`config.mk`:
```
export PLATFORM = asap7
export DESIGN_NAME = video_timing
export DESIGN_NICKNAME = d
export VERILOG_FILES = /design/src/rtl/video_pkg.sv /design/src/rtl/video_axis_counter.sv /design/src/rtl/video_timing.sv
export SDC_FILE = /design/constraint.sdc
export NUM_CORES = 1
export LEC_CHECK = 0
export ABC_AREA = 1
export BUFFER_PORTS_ARGS = -buffer_cell BUFx4_ASAP7_75t_R
export CAP_MARGIN = 0
export CORE_MARGIN = 1
export CORE_UTILIZATION = 50
export CORNER = BC
export DETAILED_ROUTE_END_ITERATION = 7
export PLACE_DENSITY = 0.67
export SLEW_MARGIN = 20
export SYNTH_ARGS = -nofsm -noshare
export SYNTH_HDL_FRONTEND = slang
export SYNTH_SLANG_ARGS = --single-unit
```
`constraint.sdc`:
```
# times in ps, capacitances in fF
create_clock -name clk -period 305 [get_ports clk]
set_input_delay 91.5 -clock clk [delete_from_list [all_inputs] [get_ports clk]]
set_output_delay 91.5 -clock clk [all_outputs]
set_load 2 [all_outputs]
```
`src/rtl/video_pkg.sv`:
```
// rtl/video_pkg.sv - shared raster phase type and 640x480@60 default timing
package video_pkg;

   typedef enum logic [1:0] {
      PH_ACTIVE = 2'd0,
      PH_FRONT  = 2'd1,
      PH_SYNC   = 2'd2,
      PH_BACK   = 2'd3
   } sync_phase_t;

   localparam int DEF_H_ACTIVE = 640;
   localparam int DEF_H_FRONT  = 16;
   localparam int DEF_H_SYNC   = 96;
   localparam int DEF_H_BACK   = 48;
   localparam int DEF_V_ACTIVE = 480;
   localparam int DEF_V_FRONT  = 10;
   localparam int DEF_V_SYNC   = 2;
   localparam int DEF_V_BACK   = 33;

endpackage

```
`src/rtl/video_axis_counter.sv`:
```
// rtl/video_axis_counter.sv - one raster axis: position counter plus porch/sync phase FSM
module video_axis_counter
   import video_pkg::*;
#(
   parameter int ACTIVE = DEF_H_ACTIVE,
   parameter int FRONT  = DEF_H_FRONT,
   parameter int SYNC   = DEF_H_SYNC,
   parameter int BACK   = DEF_H_BACK,
   localparam int TOTAL = ACTIVE + FRONT + SYNC + BACK,
   localparam int W     = $clog2(TOTAL)
) (
   input  logic        clk,
   input  logic        rst_n,
   input  logic        advance,
   output logic [W-1:0] count,
   output sync_phase_t phase,
   output logic        wrap
);

   localparam logic [W-1:0] LAST     = W'(TOTAL - 1);
   localparam logic [W-1:0] FRONT_AT = W'(ACTIVE);
   localparam logic [W-1:0] SYNC_AT  = W'(ACTIVE + FRONT);
   localparam logic [W-1:0] BACK_AT  = W'(ACTIVE + FRONT + SYNC);

   logic        at_end;
   logic [W-1:0] count_d;
   sync_phase_t phase_d;

   always_ff @(posedge clk or negedge rst_n) begin
      if (!rst_n) begin
         count <= '0;
         phase <= PH_ACTIVE;
      end else begin
         count <= count_d;
         phase <= phase_d;
      end
   end

   // Wrap takes priority so a zero-length back porch (BACK_AT == TOTAL) never aliases.
   always_comb begin
      at_end  = (count == LAST);
      wrap    = advance && at_end;
      count_d = count;
      phase_d = phase;
      if (advance) begin
         count_d = at_end ? '0 : count + 1'b1;
         case (phase)
            PH_ACTIVE: if (count_d == FRONT_AT) phase_d = (FRONT != 0) ? PH_FRONT : PH_SYNC;
            PH_FRONT:  if (count_d == SYNC_AT) phase_d = PH_SYNC;
            PH_SYNC: begin
               if (at_end)                    phase_d = PH_ACTIVE;
               else if (count_d == BACK_AT)   phase_d = PH_BACK;
            end
            PH_BACK:   if (at_end) phase_d = PH_ACTIVE;
            default:   phase_d = PH_ACTIVE;
         endcase
      end
   end

endmodule

```
`src/rtl/video_timing.sv`:
```
// rtl/video_timing.sv - raster timing generator; VIDEO_TIMING_FRAME_COUNT_EN adds frame_count
module video_timing
   import video_pkg::*;
#(
   parameter int H_ACTIVE  = DEF_H_ACTIVE,
   parameter int H_FRONT   = DEF_H_FRONT,
   parameter int H_SYNC    = DEF_H_SYNC,
   parameter int H_BACK    = DEF_H_BACK,
   parameter int V_ACTIVE  = DEF_V_ACTIVE,
   parameter int V_FRONT   = DEF_V_FRONT,
   parameter int V_SYNC    = DEF_V_SYNC,
   parameter int V_BACK    = DEF_V_BACK,
   parameter bit HSYNC_POL = 1'b0,
   parameter bit VSYNC_POL = 1'b0,
   localparam int H_TOTAL  = H_ACTIVE + H_FRONT + H_SYNC + H_BACK,
   localparam int V_TOTAL  = V_ACTIVE + V_FRONT + V_SYNC + V_BACK,
   localparam int XW       = $clog2(H_TOTAL),
   localparam int YW       = $clog2(V_TOTAL)
) (
   input  logic          clk,
   input  logic          rst_n,
   input  logic          pix_en,
   output logic [XW-1:0] x,
   output logic [YW-1:0] y,
   output logic          de,
   output logic          hsync,
   output logic          vsync,
   output logic          line_start,
   output logic          frame_start
`ifdef VIDEO_TIMING_FRAME_COUNT_EN
   ,
   output logic [15:0]   frame_count
`endif
);

   logic [XW-1:0] hc;
   logic [YW-1:0] vc;
   sync_phase_t   h_phase;
   sync_phase_t   v_phase;
   logic          h_wrap;
   logic          v_wrap;
   logic          frame_pending;

   video_axis_counter #(
      .ACTIVE (H_ACTIVE),
      .FRONT  (H_FRONT),
      .SYNC   (H_SYNC),
      .BACK   (H_BACK)
   ) u_h (
      .clk     (clk),
      .rst_n   (rst_n),
      .advance (pix_en),
      .count   (hc),
      .phase   (h_phase),
      .wrap    (h_wrap)
   );

   video_axis_counter #(
      .ACTIVE (V_ACTIVE),
      .FRONT  (V_FRONT),
      .SYNC   (V_SYNC),
      .BACK   (V_BACK)
   ) u_v (
      .clk     (clk),
      .rst_n   (rst_n),
      .advance (h_wrap),
      .count   (vc),
      .phase   (v_phase),
      .wrap    (v_wrap)
   );

   // Outputs trail hc/vc by one enabled edge; frame_pending marks that hc/vc sit at 0,0.
   always_ff @(posedge clk or negedge rst_n) begin
      if (!rst_n) begin
         x             <= '0;
         y             <= '0;
         de            <= 1'b0;
         hsync         <= ~HSYNC_POL;
         vsync         <= ~VSYNC_POL;
         line_start    <= 1'b0;
         frame_start   <= 1'b0;
         frame_pending <= 1'b1;
      end else if (pix_en) begin
         x             <= hc;
         y             <= vc;
         de            <= (h_phase == PH_ACTIVE) && (v_phase == PH_ACTIVE);
         hsync         <= (h_phase == PH_SYNC) ? HSYNC_POL : ~HSYNC_POL;
         vsync         <= (v_phase == PH_SYNC) ? VSYNC_POL : ~VSYNC_POL;
         line_start    <= (hc == '0);
         frame_start   <= frame_pending;
         frame_pending <= v_wrap;
      end else begin
         line_start    <= 1'b0;
         frame_start   <= 1'b0;
      end
   end

`ifdef VIDEO_TIMING_FRAME_COUNT_EN
   logic first_seen;

   // The first frame after reset reads 0; later frame starts bump the count.
   always_ff @(posedge clk or negedge rst_n) begin
      if (!rst_n) begin
         frame_count <= '0;
         first_seen  <= 1'b0;
      end else if (pix_en && frame_pending) begin
         first_seen <= 1'b1;
         if (first_seen) frame_count <= frame_count + 16'd1;
      end
   end
`endif

endmodule

```
-- Word-level counts from Yosys, hierarchy flattened
Cells that the tools add are included.
- add/subtract/negate cells: 2
- eq/ne operators: 22
- multiplexer cells: 18
- reductions and logical operators: 8
- operators by type and width (kind ; number):
    $eq 10x10->1 const B ; 5
    $eq 10x9->1 const B ; 3
    $add 10x1->10 const B ; 2
    $mux 10 ; 2
    $mux 2 ; 10
    $pmux 2 s4 ; 2
    $ne 2x1->1 const B ; 6
    $logic_not 10->1 ; 1
    $reduce_and 5->1 ; 2
    $eq 2x2->1 const B ; 4
    $ne 3x1->1 const B ; 2
    $eq 2x1->1 const B ; 2
    $logic_not 2->1 ; 2
    $mux 1 ; 4
    $logic_and 1x1->1 ; 3
- register bits: 50
- bits of input ports: 3
- output and inout bits: 25
- word-level logic and storage cells: 62

-- Logic depth before layout (Yosys ltp)
Gate-level depths: netlist of the first run.
- depth in word-level cells: 6
- mapped depth: 12
- depth with buffers taken out: 11

-- By module
Synthesis of the first run repeated with hierarchy kept, for this count alone.
- cells, all modules: 341
- area, all modules: 46.394 µm²
- by module, submodules not included (module ; instances ; cells an instance ; area an instance (µm²) ; seq. area each (µm²)):
    video_timing ; 1 ; 120 ; 17.773 ; 9.856
    video_axis_counter (u_v) ; 1 ; 119 ; 15.090 ; 4.549
    video_axis_counter (u_h) ; 1 ; 102 ; 13.530 ; 4.549

-- Worst setup path before layout of the first run
No wires, ideal clock.
- kind: input port to flip-flop
- from: input pix_en
- to: register u_v.phase[0]
- setup time: 15.0 ps
- arrival time: 242.2 ps
- required time: 290.0 ps
- slack: 47.8 ps
- stages on the path: 11
- cell sequence: BUFx2 > INVx3 > NOR2x1 > AND3x1 > NAND2x1 > AOI21x1 > INVx1 > NOR2x1 > OAI21x1 > OAI21x1 > NAND2x2
- longest elaborated chain between the ends: 2
- ends and longest elaborated chain (item ; line ; RTL):
    start, declared ; video_timing.sv:22 ; input logic pix_en,
    $logic_and 1x1->1 ; video_axis_counter.sv:42 ; wrap = advance && at_end;
    $reduce_and 5->1 (no source line) ; - ;
    end signal, assigned ; video_axis_counter.sv:35 ; phase <= phase_d;
    end, declared ; video_axis_counter.sv:16 ; output sync_phase_t phase,
No other way between the ends.
A chain may end at the register's enable or synchronous reset.

-- Worst setup path after layout of the first run
- from: register u_v.count[0]
- to: register u_v.phase[0]
- longest elaborated chain between the ends: 5
- elaborated cells on any way between the ends: 13
- those cells by class: add/sub (1); eq/ne (8); mux (3); reduce/logical (1)
- ends and longest elaborated chain (item ; line ; RTL):
    start, declared ; video_axis_counter.sv:15 ; output logic [W-1:0] count,
    start signal, assigned ; video_axis_counter.sv:34 ; count <= count_d;
    $add 10x1->10 / $eq 10x10->1 (equally long branches) ; video_axis_counter.sv:46, video_axis_counter.sv:41 ;
    $mux 10 ; video_axis_counter.sv:46 ; count_d = at_end ? '0 : count + 1'b1;
    $eq 10x9->1, on equally long branches ; video_axis_counter.sv:52, video_axis_counter.sv:48, video_axis_counter.sv:49 ;
    $ne 3x1->1 (no source line) / $ne 2x1->1 (equally long branches) ; - ;
    $reduce_and 5->1 (no source line) ; - ;
Parallel ways exist; a longest one is shown, timed or not.

==> results of run 1 <==
power by group through the flow:
stage | Clock, uW | Combinational, uW | Sequential (uW)
after global placement | 0 | 285 | 299
after detailed placement | 0 | 286 | 300
final | 127 | 285 | 293
after CTS | 129 | 287 | 294
after global routing | 136 | 300 | 298
after floorplan | 0 | 230 | 292
critical path, delay by kind of cell (launching register included):
kind	cells	cell delay, ps
simple gates	8	117
compound gates	1	12
xor+xnor	1	25
buf+inv	1	11
flops	1	68
cell families (layout without fill, tap and decap cells):
family / Yosys count / in the layout / share of synthesized area [%]
AO/OA/AOI/OAI: 75 / 75 / 17.1
AND/OR/NAND/NOR: 125 / 125 / 27.3
XOR/XNOR: 10 / 10 / 3.67
other: 1 / 50 / 0.0982
buffers and inverters: 81 / 109 / 9.23
flip-flops: 50 / 50 / 42.6
cell usage after synthesis:
master        n
AND3x2        1
OR4x1         1
INVx1        65
AOI211x1      1
BUFx2         8
INVx3         1
TIEHIx1       1
AND4x2        1
AND5x1        2
OR5x1         1
NOR3x1        2
AO21x1       39
INVx4         1
NAND3x1       6
AND4x1        3
NOR2x2        4
AND2x2       10
INVx2         4
NAND2x2       4
XOR2x2        7
AND3x1       13
XNOR2x2       1
XOR2x1        2
OAI21x1      16
OR3x1         1
NAND2x1      20
BUFx6f        2
DFFASRHQNx1  50
OA21x2        4
NOR2x1       56
AO22x1        1
AOI21x1      14
sequential cells by signal (all words and copies together), names as in the netlist, 2 cells and up:
register and flops:
u_h.count 10, u_h.phase 2, u_v.count 10, u_v.phase 2, x 10, y 10
stage by stage:
stage                     area (um^2)  hold WS [ps]
after floorplan                  46.7          38.0
after global placement           50.8          39.6
after detailed placement         50.8          39.7
after CTS                        51.9          41.0
after global routing             51.9          42.9
final                            51.9          40.6
worst max path at each step:
stage                     slack [ps]  depth (start not counted)            to         start
final                             54                         11  u_v.phase[0]  u_v.count[0]
after global routing              47                         11  u_v.phase[0]  u_v.count[0]
after CTS                         55                         11  u_v.phase[0]  u_v.count[0]
after detailed placement          38                         11  u_v.phase[0]        pix_en
after global placement            42                         11  u_v.phase[0]        pix_en
after floorplan                   48                         11  u_v.phase[0]        pix_en
routing by layer:
layer,up-vias,track usage (%)
M7,-,0
M6,0,0
M5,0,1.90
M1,1162,-
M3,103,16.5
M4,25,1.53
M2,1614,15.4
area by class of cell:
class                   instances  area share (%)
multi-input cells             210            41.3
flip-flops and latches         50            36.5
inverters                      71            6.23
repair buffers                 30            5.81
tie cells                      50            4.21
well taps                      68            3.82
clock inverters                 3            1.43
clock buffers                   5           0.702
==> results.json, run 1 <==
{
  "slew_viol_final": 0,
  "synth.cell_area_um2": 44.5,
  "tightest_slew_ps": 125,
  "design.portCount": 28,
  "layout-drive-gt1-share_pct": 18.1,
  "die_outline_width_um": 11.4,
  "top_signal_layer_used": "M5",
  "fmaxAchievable_mhz": 3990,
  "fp-row-count": 34,
  "timing.final.crit_share_pct": 82.2,
  "final_period_minus_worst_setup_slack_ps": 251,
  "synthesis.instances": 342,
  "wl_m2_um": 284,
  "slew-limit-headroom_pct": 60.8,
  "grt_start_max_net_pins": 51,
  "combPwrFrac_pct": 40.4,
  "ctsHoldBuffers": 0,
  "place.detailed.hpwl_um": 587,
  "cp_max_fo": 6,
  "dr_wl_m4_um": 36,
  "rsz0062_at_grt": "no",
  "power_per_cell_area_mw_per_mm2": 13600,
  "fin_setup_tns_ps": 0,
  "vdd_drop_max_mv": 3.97,
  "power.share.switching_pct": 41.9,
  "critPathSlowestCell": "DFFASRHQNx1",
  "seq_power_share_pct": 41.6,
  "post-place-ws_ps": 37.9,
  "power.clock.fraction_pct": 18.0,
  "timing_hold_violations_final": 0,
  "end_kind": "register",
  "totalWireLength_um": 762,
  "clock_sink_count": 50,
  "num-nets-final": 421,
  "post_cts.resized_instances": 0,
  "cts_setup_buffers": 0,
  "worstSetupStartpointType": "register",
  "regToRegSetupSlack_ps": 54,
  "globalRouteTotalUtil_pct": 7.32,
  "hold_end": "x[9]",
  "drcViolationCount": 0,
  "arrival_time_worst_endpoint_ps": 281,
  "setup_viol_count_final": 0,
  "finalPower_uw": 706,
  "start_util_pct": 51.6,
  "cts-buffers-inserted": 5,
  "startpoint_of_the_most_critical_hold_path": "x[9]",
  "drtAntennaViolNets": 0,
  "synth.yosys.seq_area_share_pct": 42.6,
  "multi_input_comb_area_um2": 21.4,
  "tritoncts": "done",
  "reg2reg_depth": 11,
  "die_y_um": 11.4,
  "power.static_leakage_uw": 0.0251,
  "amount_of_wire_on_m3_after_detailed_routing_um": 421,
  "layout.cells.most_common": "INVx1",
  "root_buffer": "BUFx2",
  "synth-seq-cells": 50,
  "synth.distinct_cells": 32,
  "whs_path_depth": 1,
  "post_synth.cell_area_avg_um2": 0.130,
  "post-synth-top-area-cell": "DFFASRHQNx1",
  "grt_remaining_overflow": 0,
  "detailedRoute.firstIterationViolations": 54,
  "synth_top_area_share_pct": 42.6,
  "status": "completed",
  "maxCapViolCount": 0,
  "layout-area-overhead-vs-synth_pct": 16.6,
  "required_arrival_time_at_the_worst_endpoint_ps": 335,
  "switchingPower_uw": 295,
  "cell_internal_pwr_uw": 410,
  "postLayoutSetupSlackWorst_ps": 54.3,
  "core_area_um2": 86.3,
  "vias": 2904,
  "drt_first_pass_iters": 4,
  "grt_pass1_vias": 2732,
  "clk_pin_slew_ps": 40,
  "critical-path-max-stage-delay_ps": 68,
  "final_core_util_pct": 60.2,
  "layout.cells.non_filler": 487,
  "n_antenna_cell": 0,
  "portBuffers": 27,
  "cts.htree.levels": 2,
  "most-common-layout-cells": "INVx1, NOR2x1, DFFASRHQNx1, TIEHIx1, AO21x1",
  "cts-root-to-sink-buffers": 2,
  "fillers": 505,
  "first_pass_grt_wire_length_mm": 1.28,
  "worstHoldPathType": "register to register",
  "r2r_start": "u_v.count[0]",
  "placed_cells_incl_taps": 479,
  "crit_chain": "NOR2x2, NAND2x2, NOR2x2, XOR2x1, NOR2x1, NAND2x1, NOR2x1, AOI21x1, INVx2, NAND3x1, NAND2x2",
  "drt-wirelength-per-cell_um": 1.56,
  "final-seq-area_um2": 19.0,
  "setup.worst_path.class": "register to register",
  "die_area_um2": 131,
  "clock_skew_ps": 5.78,
  "via_per_inst": 5.96,
  "finalWeightedCongestion": 0.551,
  "r2r-end": "u_v.phase[0]",
  "clk_latency_ps": 46,
  "synth_warnings": 1,
  "synth_area_leaders": "DFFASRHQNx1, NOR2x1, AO21x1"
}
(Power assumes the default switching activity.)
==> run 2, diff against run 1 <==
Settings changed: PLACE_DENSITY 0.67 to 0.7.
Clock period 305 ps to 230 ps, I/O delays scaled along.
==> run 2 against run 1 <==
Via count grew 1.3%; cell area grew 3.4%; cell count grew 4.7%; clock skew shrank 0.34 ps; sequential share of layout area shrank 1.2 points; critical path type unchanged; critical endpoint unchanged.
==> results.json, run 2 (synthesized netlist as in run 1, its figures left out) <==
{
  "setup_viol_count_final": 0,
  "cp_max_fo": 6,
  "fp-row-count": 34,
  "die_outline_width_um": 11.4,
  "drt-wirelength-per-cell_um": 1.42,
  "clk_latency_ps": 44,
  "clock_skew_ps": 5.44,
  "clk_pin_slew_ps": 33,
  "totalWireLength_um": 725,
  "most-common-layout-cells": "INVx1, NOR2x1, DFFASRHQNx1, TIEHIx1, AO21x1",
  "drtAntennaViolNets": 0,
  "drt_first_pass_iters": 2,
  "fmaxAchievable_mhz": 4560,
  "placed_cells_incl_taps": 498,
  "root_buffer": "BUFx2",
  "cts-buffers-inserted": 5,
  "place.detailed.hpwl_um": 574,
  "end_kind": "register",
  "fillers": 493,
  "setup.worst_path.class": "register to register",
  "required_arrival_time_at_the_worst_endpoint_ps": 259,
  "power_per_cell_area_mw_per_mm2": 18200,
  "globalRouteTotalUtil_pct": 7.00,
  "die_area_um2": 131,
  "timing.hold.ws_ps": 28.7,
  "layout.cells.non_filler": 510,
  "maxCapViolCount": 0,
  "fin_setup_tns_ps": 0,
  "dpl_cell_area_um2": 52.5,
  "timing_hold_violations_final": 0,
  "first_pass_grt_wire_length_mm": 1.25,
  "layout-drive-gt1-share_pct": 22.9,
  "cts.htree.levels": 2,
  "core_area_um2": 86.3,
  "timing.final.crit_share_pct": 95.4,
  "tritoncts": "done",
  "tightest_slew_ps": 108,
  "cts-root-to-sink-buffers": 2,
  "vdd_drop_max_mv": 5.16,
  "slew-limit-headroom_pct": 66.3,
  "clock_sink_count": 50,
  "design.portCount": 28,
  "finalPower_uw": 974,
  "layout.cells.most_common": "INVx1",
  "grt_pass1_vias": 2768,
  "n_antenna_cell": 0,
  "drcViolationCount": 0,
  "grt_remaining_overflow": 0,
  "die_y_um": 11.4,
  "vias": 2942,
  "grt_start_max_net_pins": 44,
  "final_area_um2": 53.7,
  "detailedRoute.firstIterationViolations": 74,
  "arrival_time_worst_endpoint_ps": 249,
  "worstSetupStartpointType": "register",
  "finalWeightedCongestion": 0.541,
  "portBuffers": 27,
  "slew_viol_final": 0,
  "ctsHoldBuffers": 0,
  "num-nets-final": 444,
  "final_period_minus_worst_setup_slack_ps": 220,
  "start_util_pct": 51.6,
  "power.static_leakage_uw": 0.0276,
  "via_per_inst": 5.77,
  "layout-area-overhead-vs-synth_pct": 20.5,
  "worstHoldPathType": "input pin to asynchronous set/reset pin",
  "status": "completed"
}
[run 2: cell count changes in the layout (fill, tap and decap cells not counted)]
cell          change
CKINVDCx5p33      -2
BUFx3            +23
NOR2x1            -1
NAND2x2           +1
INVx4             +1
BUFx8             +1
NAND2x1           -1
NOR2x2            +1
[run 2: through the flow]
stage	worst slack [ps]	utilization (%)
floorplan	1.82	-
global placement	12.8	60.9
detailed placement	8.82	60.9
CTS	6.98	61.7
global route	-0.468	62.2
finish	10.5	62.2
[run 2: worst paths after layout]
kind,endpoint,start,slack [ps],cells past startpoint
worst min-delay path,y[0],rst_n,29,1
min in group clk,frame_pending,frame_pending,40,1
max in group asynchronous,u_v.count[7],rst_n,149,2
worst max register to register,u_v.phase[0],u_v.count[0],10,11
worst min register to register,frame_pending,frame_pending,40,1
worst max-delay path,u_v.phase[0],u_v.count[0],10,11
[run 2: report_power, final]
group          switching (uW)  leakage [uW]  internal, uW
logic                     227        0.0217           207
registers                47.6       0.00538           323
clock network             112      0.000516          56.8
total                     387        0.0276           587
[run 2: final cells by class]
class / instances / area (um^2) / area share (%)
clock buffer: 6 / 0.539 / 1.01
clock inverter: 2 / 0.190 / 0.353
inverter: 71 / 3.24 / 6.03
multi-input combinational: 210 / 21.5 / 40.2
sequential: 50 / 19.0 / 35.3
tap: 68 / 1.98 / 3.69
tie: 50 / 2.19 / 4.07
timing repair buffer: 53 / 5.03 / 9.37
[run 2: per-layer routing]
| layer | track usage (%) | part of all wire, % | wire length (um) | up-vias |
|---|---|---|---|---|
| M1 | - | - | - | 1207 |
| M2 | 15.7 | 40 | 289 | 1621 |
| M3 | 15.0 | 53 | 381 | 88 |
| M4 | 1.44 | 4.6 | 33 | 26 |
| M5 | 1.90 | 2.9 | 21 | 0 |
| M6 | 0 | 0 | 0 | 0 |
| M7 | 0 | 0 | 0 | - |
[run 2: worst max-delay path, cell delays in order (launching register included)]
cell and delay [ps]:
DFFASRHQNx1 53, NOR2x2 22, NAND2x2 16, NOR2x2 14, XOR2x1 24, NOR2x1 12
NAND2x1 12, NOR2x1 10, AOI21x1 12, INVx2 10, NAND3x1 11, NAND2x2 8
[run 2: what timing repair did]
item	CTS	global route
gates resized for setup	0	1
setup buffers	0	4
endpoints found under the setup margin	0	2
==> run 3, diff against run 2 <==
Settings changed: CORE_UTILIZATION 50 to 54, GPL_TIMING_DRIVEN from default to 0, PLACE_DENSITY 0.7 to 0.75.
==> run 3 against run 2 <==
Via count up 2.0%; count of clock-buffer cells in the layout unchanged; non-clock buffer count unchanged; register-to-register slack worse by 5 ps; cell count down 0.59%; combinational power down 6.9%; sequential power up 4%; worst hold slack better by 7.7 ps; setup slack worse by 4.7 ps.
==> results.json, run 3 (synthesized netlist as in run 1, its figures left out) <==
{
  "status": "completed",
  "reg2reg_depth": 10,
  "final_core_util_pct": 66.5,
  "clk_pin_slew_ps": 33,
  "cp_max_fo": 5,
  "design.portCount": 28,
  "place.detailed.hpwl_um": 578,
  "final_period_minus_worst_setup_slack_ps": 224,
  "worstHoldPathType": "input pin to asynchronous set/reset pin",
  "postLayoutSetupSlackWorst_ps": 5.77,
  "slew_viol_final": 0,
  "finalWeightedCongestion": 0.553,
  "tightest_slew_ps": 92.5,
  "final_area_um2": 53.4,
  "dpl_cell_area_um2": 51.3,
  "n_antenna_cell": 0,
  "vdd_drop_max_mv": 4.97,
  "fp-row-count": 33,
  "most-common-layout-cells": "INVx1, NOR2x1, DFFASRHQNx1, TIEHIx1, AO21x1",
  "die_area_um2": 123,
  "drtAntennaViolNets": 0,
  "start_util_pct": 55.4,
  "core_area_um2": 80.4,
  "globalRouteTotalUtil_pct": 8.12,
  "cts-root-to-sink-buffers": 2,
  "layout.cells.most_common": "INVx1",
  "tritoncts": "done",
  "vias": 3002,
  "detailedRoute.firstIterationViolations": 64,
  "multi_input_comb_area_um2": 21.5,
  "setup_viol_count_final": 0,
  "layout-area-overhead-vs-synth_pct": 19.9,
  "via_per_inst": 5.92,
  "first_pass_grt_wire_length_mm": 1.32,
  "num-nets-final": 444,
  "power_per_cell_area_mw_per_mm2": 17400,
  "power.static_leakage_uw": 0.0274,
  "setup.worst_path.class": "register to register",
  "arrival_time_worst_endpoint_ps": 253,
  "fillers": 461,
  "cts-buffers-inserted": 5,
  "grt_pass1_vias": 2926,
  "timing.hold.ws_ps": 36.3,
  "drcViolationCount": 0,
  "clock_sink_count": 50,
  "fin_setup_tns_ps": 0,
  "drt-wirelength-per-cell_um": 1.55,
  "grt_remaining_overflow": 0,
  "portBuffers": 26,
  "post-place-ws_ps": -20.1,
  "die_outline_width_um": 11.1,
  "layout-drive-gt1-share_pct": 23.1,
  "slew-limit-headroom_pct": 71.1,
  "worstSetupStartpointType": "register",
  "clock_skew_ps": 4.44,
  "final-seq-area_um2": 19.0,
  "die_y_um": 11.1,
  "timing_hold_violations_final": 0,
  "grt_start_max_net_pins": 51,
  "root_buffer": "BUFx2",
  "clk_latency_ps": 42,
  "r2r_start": "u_h.count[3]",
  "timing.final.crit_share_pct": 97.5,
  "totalWireLength_um": 785,
  "required_arrival_time_at_the_worst_endpoint_ps": 259,
  "fmaxAchievable_mhz": 4460,
  "end_kind": "register",
  "maxCapViolCount": 0,
  "cts.htree.levels": 2,
  "ctsHoldBuffers": 0,
  "regToRegSetupSlack_ps": 6,
  "r2r-end": "u_h.phase[1]",
  "drt_first_pass_iters": 3
}
-- run 3: cell count changes in the layout (fill, tap and decap cells not counted), sizes merged --
cell and delta:
INV -1
-- run 3: report_power, final --
part | internal, uW | switching (uW)
Sequential | 323 | 61.4
Clock | 38.4 | 105
Combinational | 193 | 211
Total | 555 | 377
-- run 3: worst max-delay path by stage --
stage	from	end	slack, ps	cells after the start
after floorplan	pix_en	u_v.count[6]	2	8
after global placement	pix_en	u_v.count[6]	-18	8
after detailed placement	pix_en	u_v.count[6]	-20	8
after CTS	u_h.count[3]	u_h.phase[1]	1	10
after global routing	u_h.count[3]	u_h.phase[0]	-2	10
final	u_h.count[3]	u_h.phase[1]	6	10
-- run 3: per-layer routing --
| layer | vias to the layer above | GRT usage, % | wire length [um] |
|---|---|---|---|
| M7 | - | 0 | 0 |
| M6 | 0 | 0 | 0 |
| M5 | 0 | 1.95 | 19 |
| M4 | 22 | 1.74 | 48 |
| M3 | 111 | 18.0 | 427 |
| M2 | 1664 | 17.6 | 290 |
| M1 | 1205 | - | - |
-- run 3: what timing repair did --
| action | 4_1_cts | 5_1_grt |
|---|---|---|
| setup buffers | 2 | 15 |
| resized for setup | 0 | 3 |
| pin swaps | 0 | 5 |
| setup endpoints to repair | 2 | 4 |
-- run 3: cell type report --
class                           count  share of cell area, %
Inverter                           71                   6.11
Buffer                             10                   1.64
Timing Repair Buffer               43                   7.75
Clock inverter                      1                  0.164
Tie cell                           50                   4.09
Clock buffer                        6                  0.819
Tap cell                           66                   3.60
Sequential cell                    50                   35.5
Multi-Input combinational cell    210                   40.3
-- run 3: worst max-delay path: stages (launching register included) --
cell,delay [ps]
DFFASRHQNx1,56
NOR2x1,23
NAND2x1,22
NOR2x2,15
XOR2x2,29
INVx1,8
NAND2x1,15
OAI21x1,10
NAND2x1,14
OAI21x1,10
OAI21x1,7
-- run 3: per-stage QoR --
step | instances | total power [uW]
final | 507 | 932
after global routing | 507 | 968
after detailed placement | 483 | 775
after floorplan | 391 | 693
after CTS | 492 | 913
after global placement | 483 | 771
